**config.mk**
```make
export PLATFORM = ihp-sg13g2
export DESIGN_NAME = snoop_responder
export DESIGN_NICKNAME = d
export VERILOG_FILES = /design/src/rtl/snoop_responder.sv
export SDC_FILE = /design/constraint.sdc
export NUM_CORES = 1
export LEC_CHECK = 0
export BUFFER_PORTS_ARGS = -buffer_cell sg13g2_buf_2
export CAP_MARGIN = 10
export CELL_PAD_IN_SITES_DETAIL_PLACEMENT = 0
export CELL_PAD_IN_SITES_GLOBAL_PLACEMENT = 2
export CORE_MARGIN = 20
export CORE_UTILIZATION = 35
export CTS_CLUSTER_SIZE = 4
export DETAILED_ROUTE_END_ITERATION = 8
export HOLD_SLACK_MARGIN = 0.08
export PLACE_DENSITY_LB_ADDON = 0.1
export REMOVE_ABC_BUFFERS = 1
export SYNTH_ARGS = -nofsm -noshare
export SYNTH_HDL_FRONTEND = slang
export SYNTH_SLANG_ARGS = --single-unit
```
**constraint.sdc**
```tcl
create_clock -name clock -period 1.3 [get_ports clock]
set_input_delay 0 -clock clock [delete_from_list [all_inputs] [get_ports clock]]
set_output_delay 0 -clock clock [all_outputs]
set_load 0.05 [all_outputs]
```
**src/rtl/snoop_responder.sv**
```systemverilog
// Snoop side of a 4-line direct-mapped MSI cache: applies bus coherence transitions,
// writes back Modified lines on remote misses and serves local fills and reads.
module snoop_responder #(
    parameter logic [1:0]  CPU_ID = 2'b00,
    parameter int unsigned ADDR_W = 5,
    parameter int unsigned DATA_W = 8
) (
    input  logic              clock,
    input  logic              reset,
    input  logic              bus_valid,
    input  logic [1:0]        bus_src,
    input  logic [1:0]        bus_op,
    input  logic [ADDR_W-1:0] bus_addr,
    output logic              snoop_ready,
    output logic              snoop_done,
    output logic              snoop_hit,
    output logic              abort_mem,
    output logic              wb_valid,
    input  logic              wb_ready,
    output logic [ADDR_W-1:0] wb_addr,
    output logic [DATA_W-1:0] wb_data,
    input  logic              loc_we,
    input  logic [ADDR_W-1:0] loc_addr,
    input  logic [DATA_W-1:0] loc_data,
    input  logic [1:0]        loc_state,
    output logic              loc_stall,
    output logic              loc_rd_hit,
    output logic [1:0]        loc_rd_state,
    output logic [DATA_W-1:0] loc_rd_data
);

    localparam int unsigned LINES = 4;

    localparam logic [1:0] MSI_I = 2'b00;
    localparam logic [1:0] MSI_S = 2'b01;
    localparam logic [1:0] MSI_M = 2'b10;

    localparam logic [1:0] OP_RD  = 2'b00;
    localparam logic [1:0] OP_WR  = 2'b01;
    localparam logic [1:0] OP_INV = 2'b10;
    localparam logic [1:0] OP_NOP = 2'b11;

    typedef enum logic [1:0] {
        ST_IDLE,
        ST_LOOKUP,
        ST_WRITEBACK,
        ST_UPDATE
    } fsm_t;

    logic [ADDR_W-1:0] tag_q  [LINES];
    logic [1:0]        st_q   [LINES];
    logic [DATA_W-1:0] data_q [LINES];

    fsm_t              fsm;
    logic [1:0]        src_q;
    logic [1:0]        op_q;
    logic [ADDR_W-1:0] addr_q;
    logic              hit_q;

    logic [1:0] snp_idx;
    logic [1:0] loc_idx;
    logic       lookup_hit;

    assign snp_idx = addr_q[2:1];
    assign loc_idx = loc_addr[2:1];

    // Own-bus and no-op messages are walked through the FSM but never hit
    assign lookup_hit = (tag_q[snp_idx] == addr_q) && (st_q[snp_idx] != MSI_I)
                        && (op_q != OP_NOP) && (src_q != CPU_ID);

    assign loc_stall    = loc_we && (fsm != ST_IDLE);
    assign loc_rd_state = st_q[loc_idx];
    assign loc_rd_data  = data_q[loc_idx];
    assign loc_rd_hit   = (tag_q[loc_idx] == loc_addr) && (st_q[loc_idx] != MSI_I);

    always_ff @(posedge clock) begin
        if (!reset) begin
            for (int unsigned i = 0; i < LINES; i++) begin
                tag_q[2'(i)]  <= '0;
                st_q[2'(i)]   <= MSI_I;
                data_q[2'(i)] <= '0;
            end
            fsm         <= ST_IDLE;
            src_q       <= '0;
            op_q        <= '0;
            addr_q      <= '0;
            hit_q       <= 1'b0;
            snoop_ready <= 1'b1;
            snoop_done  <= 1'b0;
            snoop_hit   <= 1'b0;
            abort_mem   <= 1'b0;
            wb_valid    <= 1'b0;
            wb_addr     <= '0;
            wb_data     <= '0;
        end else begin
            snoop_done <= 1'b0;
            snoop_hit  <= 1'b0;
            case (fsm)
                ST_IDLE: begin
                    // Local install lands here, so a coincident snoop looks up the new line
                    if (loc_we) begin
                        tag_q[loc_idx]  <= loc_addr;
                        st_q[loc_idx]   <= loc_state;
                        data_q[loc_idx] <= loc_data;
                    end
                    if (bus_valid) begin
                        src_q       <= bus_src;
                        op_q        <= bus_op;
                        addr_q      <= bus_addr;
                        snoop_ready <= 1'b0;
                        fsm         <= ST_LOOKUP;
                    end
                end
                ST_LOOKUP: begin
                    hit_q <= lookup_hit;
                    if (lookup_hit && (st_q[snp_idx] == MSI_M)
                        && ((op_q == OP_RD) || (op_q == OP_WR))) begin
                        abort_mem <= 1'b1;
                        wb_valid  <= 1'b1;
                        wb_addr   <= tag_q[snp_idx];
                        wb_data   <= data_q[snp_idx];
                        fsm       <= ST_WRITEBACK;
                    end else begin
                        fsm <= ST_UPDATE;
                    end
                end
                ST_WRITEBACK: begin
                    if (wb_valid && wb_ready) begin
                        wb_valid <= 1'b0;
                        fsm      <= ST_UPDATE;
                    end
                end
                ST_UPDATE: begin
                    // Invalidate of a Modified line drops the data without a write-back
                    if (hit_q) begin
                        case (op_q)
                            OP_RD:         st_q[snp_idx] <= MSI_S;
                            OP_WR, OP_INV: st_q[snp_idx] <= MSI_I;
                            default:       ;
                        endcase
                    end
                    snoop_done  <= 1'b1;
                    snoop_hit   <= hit_q;
                    abort_mem   <= 1'b0;
                    snoop_ready <= 1'b1;
                    fsm         <= ST_IDLE;
                end
                default: fsm <= ST_IDLE;
            endcase
        end
    end

endmodule
```
==> results_dict.tcl, run 1 <==
set metrics [dict create \
    result_of_the_run "finished with violations" \
    failed_checks "fanout limit, setup timing" \
    routed_via_density 5.35 \
    synth-seq-area-share 0.514 \
    most_repeated_cell_in_the_gate_level_netlist_after_synthesis "nand2_1" \
    wl_um 17900 \
    max_freq_mhz 735 \
    finalWeightedCongestion 0.485 \
    syn_area_um2 8780 \
    fin_nets 730 \
    cp_cell_sequence "buf_8 > mux4_1 > xor2_1 > nor3_2 > nand4_1 > buf_4 > buf_2 > mux2_1" \
    overflow 0 \
    cellPowerDensity_nw_per_um2 626 \
    n_fill_cell 1458 \
    flow.area_growth_from_synthesis_pct 33.0 \
    first_pass_iteration_count_of_the_detailed_router 4 \
    post_synth_most_frequent_cells "nand2_1 (100), dfrbpq_1 (92), o21ai_1 (53), and2_1 (36), mux4_1 (29)" \
    synth_area_leaders "dfrbpq_1 (51%), mux4_1 (13%), nand2_1 (8.3%)" \
    die-area_um2 39300 \
    clock-sinks 92 \
    layout.core_utilization 0.477 \
    largest_voltage_drop_on_the_vdd_net_mv 8.60 \
    timing_worst_setup_path_type "register to register" \
    placedInstanceArea_um2 10400 \
    cp-endpoint "wb_addr[1]$_SDFFE_PN0P_" \
    finalCritPeriodShare 1.05 \
    synth_top_area_share 0.514 \
    routed-wl-metal3_um 8400 \
    critPathMaxFanout 5 \
    timing.hold.worst.class "input port to register" \
    rows 41 \
    worst_skew_pair.late_latency_ns 0.30 \
    clock_tree_root_buffer_cell "buf_8" \
    portBuffers 58 \
    worstPathRequired_ns 1.48 \
    drv_fanout 1 \
    dr.first_iter.drc_count 128 \
    crit_path_max_incr_delay_ns 0.26 \
    final_max_slew_viol_count 0 \
    r2r_end "wb_addr[1]$_SDFFE_PN0P_" \
    arrival_ns 1.54 \
    htree_levels 4 \
    tapcell.inserted 0 \
    clk_pin_slew_worst_paths_ns 0.03 \
    vias_in_the_first_global_route 4165 \
    reg2reg_depth 8 \
    place_hpwl_um 14200 \
    slew-limit-headroom 0.880 \
    n_antenna_cell 0 \
    drive_gt1_frac 0.158 \
    cts_tree "done" \
    multiInputGateArea_um2 3780 \
    yosys_warnings 1 \
    hold_violations 0 \
    synth_top_flop_cell "dfrbpq_1" \
    timing.final.setup_violations 13 \
    critical_path.slowest_cell "mux4_1" \
    grt_start_max_net_pins 17 \
    postSynthRegisterBits 92 \
    die-width_um 198 \
    grt_util_all_layers 0.0634 \
    synthesis.instances 460 \
    metal2_wire_length_um 9390 \
    skew_ns 0.00479 \
    number_of_antenna_violations_at_the_first_check_in_global_routing 0 \
    core_region_area_um2 24500 \
    p_leak_nw 863 \
    wl_metal4_um 132 \
    worstMarginPinSlew_ns 0.302 \
    period_minus_slack_ns 1.36 \
    die_height_um 198 \
    timing.critical_path.to_type "register" \
    post_route_design_area_um2 11700 \
    synth.avg_cell_area_um2 19.1 \
    final-seq-area_um2 4510 \
    detail_route.drc_violations 0 \
    synth_top_cell_by_area "dfrbpq_1" \
    max_cap_violations 0 \
    final.setup.worst_slack_ns -0.0610 \
    cts-root-to-sink-buffers 2 \
    detailroute.via_count 3764 \
    timing.critical_path.from_type "register" \
    post_synth_num_cell_types 30 \
    global_route_wire_length_before_repair_um 27700 \
    remaining_antenna_violation_count_after_routing 0 \
    num_io_pins 59 \
    cts-buffers-inserted 17 \
    rrSetupSlack_ns -0.06 \
    rsz_0062_raised_after_global_routing "true" \
    wl_per_cell_um 25.5 \
    start_util 0.359 \
]
metal layers:
metal / track usage / share of wire / vias up
Metal3: 0.107 / 0.47 / 31
Metal1: - / - / 2066
Metal4: 0 / 0.0074 / 2
Metal5: 0 / 0.0013 / -
Metal2: 0.151 / 0.52 / 1665
critical path, delay by kind of cell (launching register included):
family                 cells  cell delay (ns)
XOR/XNOR                   1             0.12
buffers and inverters      3             0.30
flip-flops                 1             0.19
multiplexers               2             0.39
AND/OR/NAND/NOR            2             0.25
cell type report:
| cell class | count | area share |
|---|---|---|
| Timing Repair Buffer | 167 | 0.156 |
| Clock buffer | 17 | 0.0642 |
| Multi-Input combinational cell | 310 | 0.324 |
| Tie cell | 92 | 0.0572 |
| Sequential cell | 92 | 0.386 |
| Clock inverter | 4 | 0.00187 |
| Inverter | 21 | 0.00979 |
through the flow:
stage               hold WS, ns  cells  power (mW)  setup WS [ns]  TNS, ns
floorplan                0.0654    515        4.32         -0.603   -11.25
global placement          0.176    648        4.56        -0.0602   -0.701
detailed placement        0.182    648        4.56        -0.0837   -0.912
CTS                       0.142    697        7.37        -0.0513   -0.568
global route              0.165    703        7.53         -0.145    -1.94
finish                    0.156    703        7.31        -0.0610   -0.705
sequential cells by signal, indices dropped and copies added (netlist names), 5 cells and up, named ones only:
register / count
addr_q: 5
data_q: 32
st_q: 8
tag_q: 20
wb_addr: 5
wb_data: 8
layout by cell type, fill, tap and decap left out:
master	instances
a21o_1	3
a21oi_1	12
a221oi_1	1
and2_1	36
and3_1	3
and4_1	1
buf_1	55
buf_16	17
buf_2	68
buf_4	6
buf_8	11
dfrbpq_1	90
dfrbpq_2	2
dlygate4sd3_1	27
inv_1	25
mux2_1	21
mux4_1	29
nand2_1	100
nand2b_1	3
nand3_1	15
nand4_1	3
nor2_1	9
nor2_2	2
nor2b_1	3
nor3_1	3
nor3_2	2
nor4_2	3
o21ai_1	53
tiehi	92
xnor2_1	3
xor2_1	5
power breakdown:
part	internal (mW)	switching (mW)	total, mW
Clock	1.85	0.875	2.73
Sequential	3.94	0.0436	3.99
Combinational	0.306	0.288	0.594
Total	6.10	1.21	7.31
how the worst min path moves through the flow:
stage / from / to / slack [ns] / depth (start not counted)
global route: loc_addr[2] / tag_q[2][3]$_SDFFCE_PN0P_ / 0.16 / 6
detailed placement: bus_src[0] / src_q[0]$_SDFFE_PN0P_ / 0.18 / 3
CTS: loc_addr[2] / tag_q[2][0]$_SDFFCE_PN0P_ / 0.14 / 6
floorplan: reset / snoop_ready$_SDFFE_PN1P_ / 0.07 / 1
global placement: bus_op[1] / op_q[1]$_SDFFE_PN0P_ / 0.18 / 3
finish: loc_addr[2] / tag_q[2][0]$_SDFFCE_PN0P_ / 0.16 / 6
logic make-up (layout without fill, tap and decap cells):
family / Yosys count / after routing / share of synthesized area
other: 1 / 92 / 0.000827
XOR/XNOR: 8 / 8 / 0.0132
buffers and inverters: 57 / 209 / 0.0556
AO/OA/AOI/OAI: 69 / 69 / 0.0732
multiplexers: 50 / 50 / 0.169
flip-flops: 92 / 92 / 0.514
AND/OR/NAND/NOR: 183 / 183 / 0.174
what timing repair did:
item                                    in CTS  in global routing
pin swaps                                    2                  4
hold buffers                                27                  0
endpoints found under the hold margin       64                  0
setup buffers                                1                  6
gates resized for setup                      5                  3
endpoints found under the setup margin      16                 54
(Power assumes the default switching activity.)
==> run 2, diff against run 1 <==
--- a/config.mk
+++ b/config.mk
@@ -16,6 +16,7 @@
 export HOLD_SLACK_MARGIN = 0.08
 export PLACE_DENSITY_LB_ADDON = 0.1
 export REMOVE_ABC_BUFFERS = 1
+export SLEW_MARGIN = 20
 export SYNTH_ARGS = -nofsm -noshare
 export SYNTH_HDL_FRONTEND = slang
 export SYNTH_SLANG_ARGS = --single-unit
==> constraint.sdc (replaced) <==
create_clock -name clock -period 1.3 [get_ports clock]
set_input_delay 0.195 -clock clock [delete_from_list [all_inputs] [get_ports clock]]
set_output_delay 0.195 -clock clock [all_outputs]
set_load 0.05 [all_outputs]
==> results_dict.tcl, run 2 (same netlist as run 1, synthesis figures left out) <==
set metrics [dict create \
    result_of_the_run "finished with violations" \
    failed_checks "fanout limit, setup timing" \
    biggestRegsByFlops "data_q (32), tag_q (20)" \
    die-width_um 198 \
    worst_skew_pair.late_latency_ns 0.30 \
    drv_fanout 1 \
    numPlacedInstances 662 \
    fin_nets 735 \
    cts-root-to-sink-buffers 2 \
    place_hpwl_um 14300 \
    hold_violations 0 \
    start_util 0.359 \
    cts-buffers-inserted 17 \
    layout.cells.most_common "nand2_1" \
    timing.critical_path.from_type "register" \
    design_power_total_mw 7.32 \
    cts_tree "done" \
    rsz_0062_raised_after_global_routing "true" \
    number_of_antenna_violations_at_the_first_check_in_global_routing 0 \
    vias_in_the_first_global_route 4121 \
    final_cell_mix "nand2_1 (100), tiehi (92), dfrbpq_1 (89)" \
    die-area_um2 39300 \
    final.setup.worst_slack_ns -0.107 \
    n_antenna_cell 0 \
    n_fill_cell 1462 \
    worstMarginPinSlew_ns 0.314 \
    global_route_wire_length_before_repair_um 28100 \
    largest_reg_flops 32 \
    worstHoldEndpoint "tag_q[3][0]$_DFFE_PP_" \
    placedInstanceArea_um2 10500 \
    tapcell.inserted 0 \
    layout.core_utilization 0.478 \
    overflow 0 \
    grt_util_all_layers 0.0651 \
    flow.area_growth_from_synthesis_pct 33.4 \
    arrival_ns 1.21 \
    final-instance-count-excl-fill 708 \
    num_io_pins 59 \
    rows 41 \
    wl_per_cell_um 25.8 \
    final_max_slew_viol_count 0 \
    core_region_area_um2 24500 \
    die_height_um 198 \
    critical_path.slowest_cell "dfrbpq_2" \
    slew-limit-headroom 0.875 \
    critical_path.startpoint "tag_q[1][1]$_SDFFCE_PN0P_" \
    fin_hold_ws_ns 0.115 \
    post_route_design_area_um2 11700 \
    wl_um 18200 \
    drive_gt1_frac 0.168 \
    clock-sinks 92 \
    worstPathRequired_ns 1.11 \
    timing_worst_setup_path_type "register to output port" \
    r2r_end "wb_addr[1]$_SDFFE_PN0P_" \
    timing.hold.worst.class "input port to register" \
    reg2reg_depth 8 \
    critPathMaxFanout 2 \
    period_minus_slack_ns 1.41 \
    crit_path_max_incr_delay_ns 0.19 \
    clk_pin_slew_worst_paths_ns 0.03 \
    first_pass_iteration_count_of_the_detailed_router 4 \
    max_cap_violations 0 \
    dr.first_iter.drc_count 122 \
    timing.final.setup_violations 14 \
    max_freq_mhz 711 \
    finalCritPeriodShare 1.08 \
    detailroute.via_count 3733 \
    hold-path-cell-count 3 \
    detail_route.drc_violations 0 \
    p_leak_nw 866 \
    htree_levels 4 \
    remaining_antenna_violation_count_after_routing 0 \
    timing.critical_path.to_type "output port" \
    routed_via_density 5.27 \
    largest_voltage_drop_on_the_vdd_net_mv 7.03 \
    portBuffers 58 \
    startpoint_of_the_lowest_slack_hold_path "loc_addr[0]" \
    rrSetupSlack_ns -0.05 \
    cellPowerDensity_nw_per_um2 625 \
    largest-register "data_q" \
    skew_ns 0.00664 \
    cp_cell_sequence "buf_2 > nor2b_2 > mux4_1 > o21ai_1 > nor4_2 > buf_8" \
    finalWeightedCongestion 0.481 \
    clock_tree_root_buffer_cell "buf_8" \
    grt_start_max_net_pins 17 \
]
## run 2: changes by cell type in the layout (fill, tap and decap cells not counted)
| cell | delta |
|---|---|
| buf_1 | +7 |
| buf_2 | +3 |
| buf_4 | -1 |
| buf_8 | +4 |
| dfrbpq_1 | -1 |
| dfrbpq_2 | +1 |
| dlygate4sd3_1 | -8 |
| nor2b_1 | -1 |
| nor2b_2 | +1 |
## run 2: critical path: cells and delay by family, from the launching register on
family | cells | cell delay [ns]
mux | 1 | 0.18
flops | 1 | 0.19
compound gates | 1 | 0.07
buf+inv | 2 | 0.22
simple gates | 2 | 0.26
## run 2: timing repair
action | CTS | global route
hold buffers | 19 | 0
endpoints found under the setup margin | 15 | 32
gates resized for setup | 10 | 4
endpoints found under the hold margin | 40 | 0
setup buffers | 3 | 4
pin swaps | 5 | 6
## run 2: metal layers
layer	vias up	wire (um)	global-route usage
Metal1	2087	-	-
Metal2	1626	9770	0.158
Metal3	20	8350	0.107
Metal4	0	111	0
Metal5	-	0	0
## run 2: where the power goes
group | total, mW | internal [mW] | switching, mW
Combinational | 0.601 | 0.308 | 0.293
Sequential | 3.99 | 3.94 | 0.0437
Clock | 2.73 | 1.85 | 0.882
## run 2: worst max path at each step
stage	to	slack, ns	depth (start not counted)
after floorplan	wb_addr[0]$_SDFFE_PN0P_	-0.60	5
after global placement	wb_data[4]$_SDFFE_PN0P_	-0.07	8
after detailed placement	wb_data[0]$_SDFFE_PN0P_	-0.13	8
after CTS	loc_rd_hit	-0.17	6
after global routing	loc_rd_hit	-0.21	6
final	loc_rd_hit	-0.11	6
## run 2: stage by stage
| step | worst slack [ns] | setup TNS, ns |
|---|---|---|
| final | -0.107 | -0.668 |
| after global routing | -0.205 | -1.76 |
| after CTS | -0.170 | -0.848 |
| after detailed placement | -0.126 | -1.58 |
| after global placement | -0.0722 | -0.906 |
| after floorplan | -0.603 | -11.44 |
## run 2: final cells by class
cell class                 instances  area [um2]  share of cell area
timing repair buffer             172        1850               0.158
sequential                        92        4510               0.385
inverter                          21         114             0.00976
multi-input combinational        310        3790               0.324
tie                               92         668              0.0570
clock buffer                      17         749              0.0640
clock inverter                     4        21.8             0.00186
